$ cat src/rtl/adc_pwm_multi_if.sv
// Bus between the multi-channel ADC sampler/PWM block and its surroundings:
// ADC serial pins, enable, captured samples and PWM outputs.
interface adc_pwm_multi_if #(
  parameter int unsigned CH = 2,
  parameter int unsigned DW = 12
);
  logic                enable;
  logic [CH-1:0]       sdata;
  logic                sclk;
  logic                cs;
  logic                sample_valid;
  logic [CH*DW-1:0]    sample_data;
  logic [CH-1:0]       pwm;

  modport master (
    input  enable, sdata,
    output sclk, cs, sample_valid, sample_data, pwm
  );

  modport slave (
    output enable, sdata,
    input  sclk, cs, sample_valid, sample_data, pwm
  );
endinterface

$ cat src/rtl/adc_pwm_multi.sv
// Shared-cs/sclk serial ADC reader for CH channels feeding one PWM output per
// channel; duty cycles follow the captured samples, updated only at counter wrap.
module adc_pwm_multi #(
  parameter int unsigned CH       = 2,
  parameter int unsigned DW       = 12,
  parameter int unsigned FRAME    = 16,
  parameter int unsigned SCLK_DIV = 4,
  parameter int unsigned QUIET    = 4
) (
  input  logic             clk_i,
  input  logic             rst_ni,
  adc_pwm_multi_if.master  bus
);

  localparam int unsigned HALF  = SCLK_DIV / 2;
  localparam int unsigned DIV_W = $clog2(SCLK_DIV);
  localparam int unsigned BIT_W = $clog2(FRAME + 1);
  localparam int unsigned QW    = (QUIET > 1) ? $clog2(QUIET) : 1;

  typedef enum logic [1:0] {
    S_IDLE  = 2'd0,
    S_CONV  = 2'd1,
    S_QUIET = 2'd2
  } state_e;

  state_e                 state_q, state_d;
  logic [DIV_W-1:0]       div_q, div_d;
  logic [BIT_W-1:0]       bit_q, bit_d;
  logic [QW-1:0]          quiet_q, quiet_d;
  logic                   cs_q, cs_d;
  logic                   sclk_q, sclk_d;
  logic                   valid_q, valid_d;
  logic [CH-1:0][DW-1:0]  shift_q, shift_d;
  logic [CH-1:0][DW-1:0]  data_q, data_d;
  logic [DW-1:0]          cnt_q, cnt_d;
  logic [CH-1:0][DW-1:0]  duty_q, duty_d;
  logic [CH-1:0]          pwm_q, pwm_d;

  // Frame sequencer. Each sclk period is a high half then a low half, so the
  // FRAME-th rising edge lands on bit_q == FRAME with div_q == 0.
  always_comb begin
    state_d = state_q;
    div_d   = div_q;
    bit_d   = bit_q;
    quiet_d = quiet_q;
    cs_d    = 1'b1;
    sclk_d  = 1'b1;
    valid_d = 1'b0;
    shift_d = shift_q;
    data_d  = data_q;
    unique case (state_q)
      S_IDLE: begin
        if (bus.enable) begin
          state_d = S_CONV;
          div_d   = '0;
          bit_d   = '0;
        end
      end
      S_CONV: begin
        cs_d   = 1'b0;
        sclk_d = (div_q < DIV_W'(HALF));
        if (div_q == '0 && bit_q != '0) begin
          for (int k = 0; k < int'(CH); k++) begin
            shift_d[k] = {shift_q[k][DW-2:0], bus.sdata[k]};
          end
        end
        if (bit_q == BIT_W'(FRAME)) begin
          state_d = S_QUIET;
          quiet_d = '0;
          div_d   = '0;
          bit_d   = '0;
        end else if (div_q == DIV_W'(SCLK_DIV - 1)) begin
          div_d = '0;
          bit_d = bit_q + 1'b1;
        end else begin
          div_d = div_q + 1'b1;
        end
      end
      S_QUIET: begin
        if (quiet_q == '0) begin
          valid_d = 1'b1;
          data_d  = shift_q;
        end
        if (quiet_q == QW'(QUIET - 1)) begin
          state_d = bus.enable ? S_CONV : S_IDLE;
        end else begin
          quiet_d = quiet_q + 1'b1;
        end
      end
      default: state_d = S_IDLE;
    endcase
  end

  // PWM compare uses next counter/duty so pwm_q always matches cnt_q < duty_q.
  always_comb begin
    cnt_d  = cnt_q + 1'b1;
    duty_d = duty_q;
    pwm_d  = '0;
    if (cnt_q == '1) duty_d = data_q;
    for (int k = 0; k < int'(CH); k++) begin
      pwm_d[k] = (cnt_d < duty_d[k]);
    end
  end

  always_ff @(posedge clk_i or negedge rst_ni) begin
    if (!rst_ni) begin
      state_q <= S_IDLE;
      div_q   <= '0;
      bit_q   <= '0;
      quiet_q <= '0;
      cs_q    <= 1'b1;
      sclk_q  <= 1'b1;
      valid_q <= 1'b0;
      shift_q <= '0;
      data_q  <= '0;
      cnt_q   <= '0;
      duty_q  <= '0;
      pwm_q   <= '0;
    end else begin
      state_q <= state_d;
      div_q   <= div_d;
      bit_q   <= bit_d;
      quiet_q <= quiet_d;
      cs_q    <= cs_d;
      sclk_q  <= sclk_d;
      valid_q <= valid_d;
      shift_q <= shift_d;
      data_q  <= data_d;
      cnt_q   <= cnt_d;
      duty_q  <= duty_d;
      pwm_q   <= pwm_d;
    end
  end

  assign bus.cs           = cs_q;
  assign bus.sclk         = sclk_q;
  assign bus.sample_valid = valid_q;
  assign bus.sample_data  = data_q;
  assign bus.pwm          = pwm_q;

endmodule

$ cat src/flat_wrapper.sv
// flat-port wrapper written by rule: the top's interface ports become plain ports
module adc_pwm_multi_flat 
#(
  parameter int unsigned CH       = 2,
  parameter int unsigned DW       = 12,
  parameter int unsigned FRAME    = 16,
  parameter int unsigned SCLK_DIV = 4,
  parameter int unsigned QUIET    = 4
)
  (clk_i, rst_ni, bus_enable, bus_sdata, bus_sclk, bus_cs, bus_sample_valid, bus_sample_data, bus_pwm);
  adc_pwm_multi_if #(.CH(CH), .DW(DW)) bus_i ();
  input  logic clk_i;
  input  logic rst_ni;
  input wire logic [$bits(bus_i.enable)-1:0] bus_enable;
  input wire logic [$bits(bus_i.sdata)-1:0] bus_sdata;
  output wire logic [$bits(bus_i.sclk)-1:0] bus_sclk;
  output wire logic [$bits(bus_i.cs)-1:0] bus_cs;
  output wire logic [$bits(bus_i.sample_valid)-1:0] bus_sample_valid;
  output wire logic [$bits(bus_i.sample_data)-1:0] bus_sample_data;
  output wire logic [$bits(bus_i.pwm)-1:0] bus_pwm;
  assign bus_i.enable = bus_enable;
  assign bus_i.sdata = bus_sdata;
  assign bus_sclk = bus_i.sclk;
  assign bus_cs = bus_i.cs;
  assign bus_sample_valid = bus_i.sample_valid;
  assign bus_sample_data = bus_i.sample_data;
  assign bus_pwm = bus_i.pwm;
  adc_pwm_multi #(.CH(CH), .DW(DW), .FRAME(FRAME), .SCLK_DIV(SCLK_DIV), .QUIET(QUIET)) u_core (.clk_i(clk_i), .rst_ni(rst_ni), .bus(bus_i));
endmodule
$ cat config.mk
export PLATFORM = asap7
export DESIGN_NAME = adc_pwm_multi_flat
export DESIGN_NICKNAME = d
export VERILOG_FILES = /design/src/rtl/adc_pwm_multi_if.sv /design/src/rtl/adc_pwm_multi.sv /design/src/flat_wrapper.sv
export SDC_FILE = /design/constraint.sdc
export NUM_CORES = 1
export LEC_CHECK = 0
export BUFFER_PORTS_ARGS = -buffer_cell BUFx2_ASAP7_75t_R
export CORE_MARGIN = 2
export CORE_UTILIZATION = 30
export CORNER = BC
export DETAILED_ROUTE_END_ITERATION = 8
export PLACE_DENSITY = 0.5
export SKIP_LAST_GASP = 1
export SYNTH_ARGS = -nofsm -noshare
export SYNTH_HDL_FRONTEND = slang
export SYNTH_SLANG_ARGS = --single-unit
$ cat constraint.sdc
# times in ps, capacitances in fF
create_clock -name clk_i -period 390 [get_ports clk_i]
set_clock_uncertainty 5 [all_clocks]
set_input_delay 0 -clock clk_i [delete_from_list [all_inputs] [get_ports clk_i]]
set_output_delay 0 -clock clk_i [all_outputs]
set_load 2 [all_outputs]
Word-level counts from Yosys, hierarchy flattened
Index checks and enable logic that the tools add are counted.
{"block": "op_classes", "mux": 21, "n_addsub": 4, "n_eq_ne": 11, "n_reduce_logical": 13, "n_lt_le_gt_ge": 3}
{"op": "< comparator 12 bit", "count": 2}
{"op": "2-to-1 mux 24 bit", "count": 1}
{"op": "2-to-1 mux 2 bit", "count": 8}
{"op": "2-to-1 mux 5 bit", "count": 3}
{"op": "adder 12 x 1 -> 12 bit, second input constant", "count": 1}
{"op": "== test 12 bit, second input constant", "count": 1}
{"op": "one-hot mux 5 bit (2 select lines)", "count": 1}
{"op": "AND reduction 3 bit", "count": 3}
{"op": "one-hot mux 2 bit (2 select lines)", "count": 2}
{"op": "== test 2 bit, second input constant", "count": 3}
{"op": "zero test 2 bit", "count": 3}
{"op": "one-hot mux 2 bit (3 select lines)", "count": 1}
{"op": "AND reduction 2 bit", "count": 3}
{"op": "adder 5 x 1 -> 5 bit, second input constant", "count": 1}
{"op": "== test 5 bit, second input constant", "count": 1}
{"op": "2-to-1 mux 1 bit", "count": 5}
{"op": "nonzero test 5 bit", "count": 1}
{"op": "adder 2 x 1 -> 2 bit, second input constant", "count": 2}
{"op": "!= test 2 x 1 -> 1 bit, second input constant", "count": 2}
{"op": "!= test 2 bit, second input constant", "count": 2}
{"op": "nonzero test 2 bit", "count": 2}
{"op": "!= test 3 x 1 -> 1 bit, second input constant", "count": 1}
{"op": "== test 2 x 1 -> 1 bit, second input constant", "count": 1}
{"op": "< comparator 2 bit, second input constant", "count": 1}
{"op": "logical AND 1 bit", "count": 1}
{"block": "word_totals", "out_inout_bits": 29, "elab_cells": 67, "reg_bits": 100}

Longest topological paths before layout
Gate-level depths: netlist (run 1).
{"block": "logic_depth", "depth_word": 4, "mapped_depth": 10, "mapped_depth_nobuf": 9}

Worst setup path before layout (run 1)
OpenSTA, ideal clock, no wires.
{"block": "synth_timing", "path_type": "flip-flop to flip-flop", "start": "register u_core.cnt_q[0]", "end": "register u_core.pwm_q[1] (netlist: u_core.bus.pwm[1])", "setup_time_ps": 15.0, "t_arrival_ps": 272.2, "stages_incl_launch_ff": 11, "slack_ps": 97.8, "cell_sequence": "DFFASRHQNx1 OR5x1 OR3x1 BUFx6f BUFx6f OA21x2 AO221x1 AO21x1 AO222x2 AO221x1 AOI21x1"}
{"block": "synth_via", "elab_chain_len": 3, "word_cells_on_any_way": 4}
{"element": "start, declared", "line": "adc_pwm_multi.sv:35", "source": "logic [DW-1:0] cnt_q, cnt_d;"}
{"element": "start signal, assigned", "line": "adc_pwm_multi.sv:129", "source": "cnt_q <= cnt_d;"}
{"element": "branches (longest 2 deep; another with adder 12 x 1 -> 12 bit)"}
{"element": "< comparator 12 bit (*)", "line": "adc_pwm_multi.sv:101", "source": "pwm_d[k] = (cnt_d < duty_d[k]);"}
{"element": "named net u_core.pwm_d[1]", "line": "adc_pwm_multi.sv:37", "source": "logic [CH-1:0] pwm_q, pwm_d;"}
{"element": "end signal, assigned", "line": "adc_pwm_multi.sv:131", "source": "pwm_q <= pwm_d;"}
{"element": "end, declared", "line": "adc_pwm_multi.sv:37"}
Mark *: on every way through the listed nets, which the timed path passes.
A chain may end at the register's enable or synchronous reset.

Final worst setup path (run 1)
Ends and elaborated chain as after synthesis.

==> flow_summary.ini, run 1 <==
[placed_design]
dpl_cell_area_sq_um = 80.8
gp_congestion = 0.546
io_buffers = 33
hpwl_um = 1050
dp.cells = 693

[global_route]
grt_pass1_wl_um = 2260
grt_overflow = 0
track_usage_pct = 4.61
grt_max_degree = 35
grt_pass1_vias = 4228

[synthesis]
synth_xor_xnor_area_share_pct = 3.80
synthTopCellsByArea = DFFASRHQNx1 53%, OA21x2 8.0%, AOI21x1 5.5%
avgSynthCellArea_sq_um = 0.156
synth_compound_area_share_pct = 20.2
syn_inst = 460
yosys_warnings = 1
yosysTopAreaCell = DFFASRHQNx1
synth_seq_cells = 100
yosysSeqAreaShare_pct = 52.8
yosys.area.top_type_share_pct = 52.8
netlist_area_sq_um = 71.8
synth_adder_area_share_pct = 1.28
dominantRegCellSynth = DFFASRHQNx1
synth.distinct_cells = 34
synth-async-reset-ratio_pct = 100
synth-simple-area-share_pct = 16.4
synth_comb_area_leader = compound AO/OA/AOI/OAI gates

[cts]
cts_resized = 0
clockRootBuffer = BUFx4
clkTransAtPathRegs_ps = 23
numCtsBuffers = 9
clock_path_buffers = 2
cts_tree = done
clk_latency_ps = 51
htreeDepth = 3
cts_hold_buf = 18
cts_sinks = 100
postCtsSetupRepairBufs = 0

[drt]
routed-wl-m4_um = 59
drtPass1Iterations = 3
routedWlPerCell_um = 1.95
wl_m2_um = 588
drc = 0
viasPerCell = 6.21
m3_length_um = 742
drtIter0Drc = 143
wirelength_um = 1420
num_vias = 4516
antenna_left = 0

[die]
ios = 34
die_x_um = 19.5
rows = 56
initial_core_util_pct = 30.8
die_h_um = 19.5
die_area_sq_um = 379
core_sq_um = 233

[timing]
rsz0062_at_grt = false
slew_viol_final = 0
hold_slack_ps = 3.47
period_needed_ps = 342
worst_pin_slew_ps = 143
max_freq_ghz = 2.93
hold_viol = 0
min_period_over_period_pct = 87.6
setup_viol = 0
relSlewSlack_pct = 55.3
totalNegativeSetupSlack_ps = 0

[pwr]
ir_worst_vdd_uv = 2390
powerDensity_nw_per_um2 = 10000
p_leak_nw = 41.6

[setup_path]
critPathCapture = u_core.bus.pwm[1]
r2r_slack_ps = 48
r2r-start = u_core.cnt_q[0]
reg2reg_depth = 9
end_kind = register
r2r_end = u_core.bus.pwm[1]
crit_start = u_core.cnt_q[0]
path_class = reg2reg
crit_fanout = 15
crit_arrival_ps = 374
critPathLaunchType = register
worstPathRequired_ps = 423

[cells_and_area]
final_cell_area_sq_um = 84.3
finalNetCount = 615
diodes = 0
area_growth_pct = 17.4
fin_cells = 727
drive_gt1_share_pct = 33.0

[flow_run]
cap_violations = 0

[worst_hold_path]
min_path_type = in2reg

[outcome]
status = finished, final reports clean
-- layout make-up --
class | instances | area (sq um)
Clock buffer | 11 | 1.17
Fill cell | 1127 | 148
Inverter | 56 | 2.48
Tie cell | 100 | 4.37
Timing Repair Buffer | 57 | 4.24
Tap cell | 112 | 3.27
Clock inverter | 5 | 0.948
Multi-Input combinational cell | 286 | 29.9
Sequential cell | 100 | 37.9
-- state kept, by name, summed over array words and instances, names as in the netlist, 2 cells and up --
signal / count
u_core.bus.sample_data: 24
u_core.duty_q: 24
u_core.shift_q: 24
u_core.cnt_q: 12
u_core.bit_q: 5
u_core.bus.pwm: 2
u_core.div_q: 2
u_core.quiet_q: 2
u_core.state_q: 2
-- layout by cell type (no fill, tap or decap), types with 2 or more instances in the layout --
master | Yosys | layout
AND2x2 | 30 | 30
AND3x1 | 13 | 13
AND4x1 | 7 | 7
AO21x1 | 20 | 20
AO221x1 | 3 | 3
AOI21x1 | 34 | 34
BUFx2 | 14 | 52
BUFx3 | 0 | 6
BUFx4 | 0 | 9
DFFASRHQNx1 | 100 | 100
INVx1 | 54 | 54
INVx2 | 2 | 2
INVx4 | 0 | 2
MAJx2 | 7 | 7
NAND2x1 | 32 | 32
NOR2x1 | 15 | 15
NOR3x1 | 2 | 2
OA211x2 | 3 | 3
OA21x2 | 56 | 56
OAI21x1 | 9 | 9
OR2x2 | 9 | 9
OR3x1 | 16 | 16
OR4x1 | 3 | 3
TIEHIx1 | 1 | 100
XNOR2x2 | 11 | 11
XOR2x2 | 6 | 6
-- routing by layer --
| metal | part of all wire, % | vias up | GRT usage (%) |
|---|---|---|---|
| M4 | 4.2 | 41 | 1.29 |
| M3 | 52 | 127 | 9.74 |
| M6 | 0 | 0 | 0 |
| M1 | - | 1727 | - |
| M5 | 1.9 | 0 | 1.05 |
| M7 | 0 | - | 0 |
| M2 | 41 | 2621 | 10.3 |
-- critical path, stage by stage (launching register included) --
cell	delay, ps
DFFASRHQNx1	63
OR5x1	48
OR3x1	53
BUFx3	34
OA21x2	20
AO21x1	25
OA211x2	27
AO21x1	15
AO221x1	23
AOI21x1	9
-- worst min path at each step --
| stage | from | cells after the start | slack [ps] | end |
|---|---|---|---|---|
| after global routing | bus_sdata[1] | 6 | 0.1 | u_core.shift_q[12] |
| after CTS | bus_sdata[1] | 6 | 0.5 | u_core.shift_q[12] |
| final | bus_sdata[1] | 6 | 3 | u_core.shift_q[12] |
| after floorplan | rst_ni | 0 | -31 | u_core.bus.cs |
| after global placement | bus_sdata[1] | 2 | 11 | u_core.shift_q[12] |
| after detailed placement | bus_sdata[1] | 2 | 10 | u_core.shift_q[12] |
-- metrics by stage --
stage	utilization, %	worst slack (ps)	power [mW]
2_1_floorplan	-	97.8	0.591
4_1_cts	36.2	49.6	0.854
6_report	36.2	48.2	0.846
3_3_place_gp	34.7	54.3	0.622
5_1_grt	36.2	38.4	0.879
3_5_place_dp	34.7	54.4	0.626
-- logic make-up after synthesis --
logic type                 after synthesis
adders and majority gates                7
buffers and inverters                   73
xor gates and xnor gates                17
AOI/OAI and AO/OA                      132
other                                    1
DFF                                    100
and+or+nand+nor                        130
-- synth_stat cells, drive strengths merged (2+ instances only) --
cell / instances
AND2: 30
AND3: 13
AND4: 7
AO21: 20
AO221: 3
AOI21: 34
BUF: 17
DFFASRHQN: 100
INV: 56
MAJ: 7
NAND2: 32
NOR2: 16
NOR3: 2
OA21: 56
OA211: 3
OAI21: 9
OR2: 9
OR3: 16
OR4: 3
XNOR2: 11
XOR2: 6
-- report_power, final --
group	internal, mW	switching (mW)
Sequential	0.374	0.0706
Combinational	0.0821	0.0938
Clock	0.0816	0.143
Note: power is estimated with default switching activity, not from simulation.
==> run 2: changes to the inputs <==
--- a/config.mk
+++ b/config.mk
@@ -5,12 +5,14 @@
 export SDC_FILE = /design/constraint.sdc
 export NUM_CORES = 1
 export LEC_CHECK = 0
+export ABC_AREA = 1
 export BUFFER_PORTS_ARGS = -buffer_cell BUFx2_ASAP7_75t_R
 export CORE_MARGIN = 2
 export CORE_UTILIZATION = 30
 export CORNER = BC
 export DETAILED_ROUTE_END_ITERATION = 8
 export PLACE_DENSITY = 0.5
+export SETUP_SLACK_MARGIN = 5.0
 export SKIP_LAST_GASP = 1
 export SYNTH_ARGS = -nofsm -noshare
 export SYNTH_HDL_FRONTEND = slang
==> run 2 against run 1 <==
Net effect: the flow now finishes with violations (hold timing); die area is 15% higher; sequential share of layout area is 6.5 points lower; hold slack got worse by 5.5 ps; sequential cell count unchanged; combinational power grew 38%; global-route usage down 0.11 points; total power fell by 2.3%; routed wire length grew 11%; fmax increased by 8.6%; first-iteration DRC count rose by 18%; largest cell class is now multi-input gates.
==> flow_summary.ini, run 2 <==
[drt]
wirelength_um = 1580
drc = 0
drtIter0Drc = 169
drtPass1Iterations = 3
num_vias = 5318
routedWlPerCell_um = 1.78
viasPerCell = 5.98
antenna_left = 0

[cells_and_area]
diodes = 0
drive_gt1_share_pct = 16.7
fin_cells = 889
finalNetCount = 767
area_growth_pct = 15.2
final_common_cell = NOR2x1
final_cell_mix = 103 x NOR2x1, 100 x DFFASRHQNx1, 100 x TIEHIx1, 98 x INVx1, 62 x AO21x1

[setup_path]
r2r_end = u_core.bus.pwm[1]
worstPathRequired_ps = 424
crit_fanout = 23
crit_arrival_ps = 348
r2r_slack_ps = 75
cp_common_cell = NOR2x1
path_cells = NOR2x2 > NAND2x2 > NOR2x2 > NAND2x2 > NOR2x1 > OAI21x1 > NAND2x1 > NAND2x1 > NOR2x1 > NAND2x1 > NOR2x1 > NOR2x1
max_stage_delay_ps = 63
critPathSlowestCell = DFFASRHQNx1
end_kind = register
critPathLaunchType = register
r2r-start = u_core.cnt_q[0]
reg2reg_depth = 12
path_class = reg2reg

[timing]
relSlewSlack_pct = 25.5
setup_viol = 0
worst_pin_slew_ps = 238
slew_viol_final = 0
min_period_over_period_pct = 80.7
max_freq_ghz = 3.18
rsz0062_at_grt = false
totalNegativeSetupSlack_ps = 0
hold_viol = 3
period_needed_ps = 315
hold_slack_ps = -2.00

[die]
core_sq_um = 277
initial_core_util_pct = 30.9
ios = 34
die_area_sq_um = 436
rows = 61
die_x_um = 20.9
die_h_um = 20.9

[synthesis]
yosysSeqAreaShare_pct = 44.3
yosys_warnings = 1
syn_inst = 616
yosysMostFrequentCell = NOR2x1
yosys.area.top_type_share_pct = 44.3
synth.distinct_cells = 25
synthTopCellsByArea = DFFASRHQNx1 44%, NOR2x1 11%, AO21x1 6.3%
avgSynthCellArea_sq_um = 0.139
yosysTopAreaCell = DFFASRHQNx1
synth-async-reset-ratio_pct = 100
synth_seq_cells = 100
synth_common_cells = 103 x NOR2x1, 100 x DFFASRHQNx1, 98 x INVx1, 62 x AO21x1, 56 x NAND2x1
netlist_area_sq_um = 85.5
dominantRegCellSynth = DFFASRHQNx1

[pwr]
share_comb_of_total_power_pct = 29.4
seq_power_share_pct = 41.8
pwr-share-clk_pct = 28.8
p_leak_nw = 47.5
internal_power_uw = 477
power_switching_uw = 349
switching_share_pct = 42.2
p_total_uw = 826
powerDensity_nw_per_um2 = 8390
ir_worst_vdd_uv = 3710

[cts]
htreeDepth = 3
clkTransAtPathRegs_ps = 26
postCtsSetupRepairBufs = 0
clockRootBuffer = BUFx4
clk_latency_ps = 53
numCtsBuffers = 9
cts_resized = 0
cts_sinks = 100
clock_path_buffers = 2
cts_tree = done

[outcome]
violations = hold timing
status = complete, but fails checks

[placed_design]
hpwl_um = 1190
io_buffers = 33
dp.cells = 856
gp_congestion = 0.540

[flow_run]
cap_violations = 0

[global_route]
grt_max_degree = 59
grt_overflow = 0
grt_pass1_vias = 4910
grt_pass1_wl_um = 2540
track_usage_pct = 4.50

[worst_hold_path]
min_path_type = in2async
run 2: changes by cell type after synthesis, moves of 8 or more:
cell	before	now
AND2x2	30	15
AO21x1	20	62
AOI21x1	34	42
INVx1	54	98
NAND2x1	32	56
NAND3x1	0	27
NOR2x1	15	103
OA21x2	56	8
OAI21x1	9	36
OR2x2	9	0
OR3x1	16	0
XOR2x2	6	15
run 2: worst max path at each step:
stage / slack (ps) / endpoint / depth (start not counted) / from
floorplan: 134 / u_core.bus.pwm[1] / 12 / u_core.cnt_q[0]
global placement: 83 / u_core.bus.pwm[1] / 12 / u_core.cnt_q[0]
detailed placement: 80 / u_core.bus.pwm[1] / 12 / u_core.cnt_q[0]
CTS: 75 / u_core.bus.pwm[1] / 12 / u_core.cnt_q[0]
global route: 60 / u_core.bus.pwm[1] / 12 / u_core.cnt_q[0]
finish: 75 / u_core.bus.pwm[1] / 12 / u_core.cnt_q[0]
run 2: power by group through the flow:
stage                     Sequential [mW]  Combinational, mW  Clock, mW
after detailed placement            0.354              0.236          0
after CTS                           0.346              0.245      0.244
final                               0.345              0.243      0.238
after floorplan                     0.349              0.201          0
after global routing                0.349              0.259      0.254
after global placement              0.354              0.235          0
run 2: layout make-up:
| type | count | area (sq um) |
|---|---|---|
| clock buffers | 9 | 0.919 |
| repair buffers | 59 | 4.49 |
| inverters | 98 | 4.29 |
| tie cells | 100 | 4.37 |
| multi-input cells | 394 | 41.2 |
| clock inverters | 7 | 1.69 |
| flip-flops and latches | 100 | 37.9 |
| fillers | 1351 | 178 |
| well taps | 122 | 3.56 |
run 2: stage by stage:
stage,utilization [%],instance area (sq um),setup WS [ps]
CTS,35.6,98.5,75.0
floorplan,-,89.8,134
detailed placement,34.2,94.6,79.8
finish,35.6,98.5,75.3
global placement,34.2,94.6,82.9
global route,35.6,98.5,59.7
run 2: per-layer routing:
metal | GRT usage (%) | share of wire (%) | vias up | wire length (um)
M2 | 10.5 | 43 | 3021 | 674
M4 | 1.20 | 4.2 | 39 | 67
M5 | 1.04 | 2.2 | 0 | 34
M1 | - | - | 2111 | -
M3 | 9.11 | 51 | 147 | 801
M6 | 0 | 0 | 0 | 0
M7 | 0 | 0 | - | 0
run 2: kinds of logic (layout without fill, tap and decap cells):
| kind of cell | count (synthesis) | in the layout | synth area share (%) |
|---|---|---|---|
| other cells | 1 | 100 | 0.0512 |
| buf+inv | 121 | 173 | 7.37 |
| compound gates | 150 | 150 | 18.3 |
| flops | 100 | 100 | 44.3 |
| simple gates | 223 | 223 | 26.0 |
| xor+xnor | 21 | 21 | 3.97 |
run 2: worst max-delay path: cells and delay by family, from the launching register on:
kind	cells	cell delay (ps)
simple gates	11	210
flops	1	63
compound gates	1	14
run 2: what timing repair did:
| action | CTS | global route |
|---|---|---|
| endpoints found under the setup margin | 0 | 0 |
| hold buffers | 17 | 0 |
| endpoints found under the hold margin | 51 | 0 |
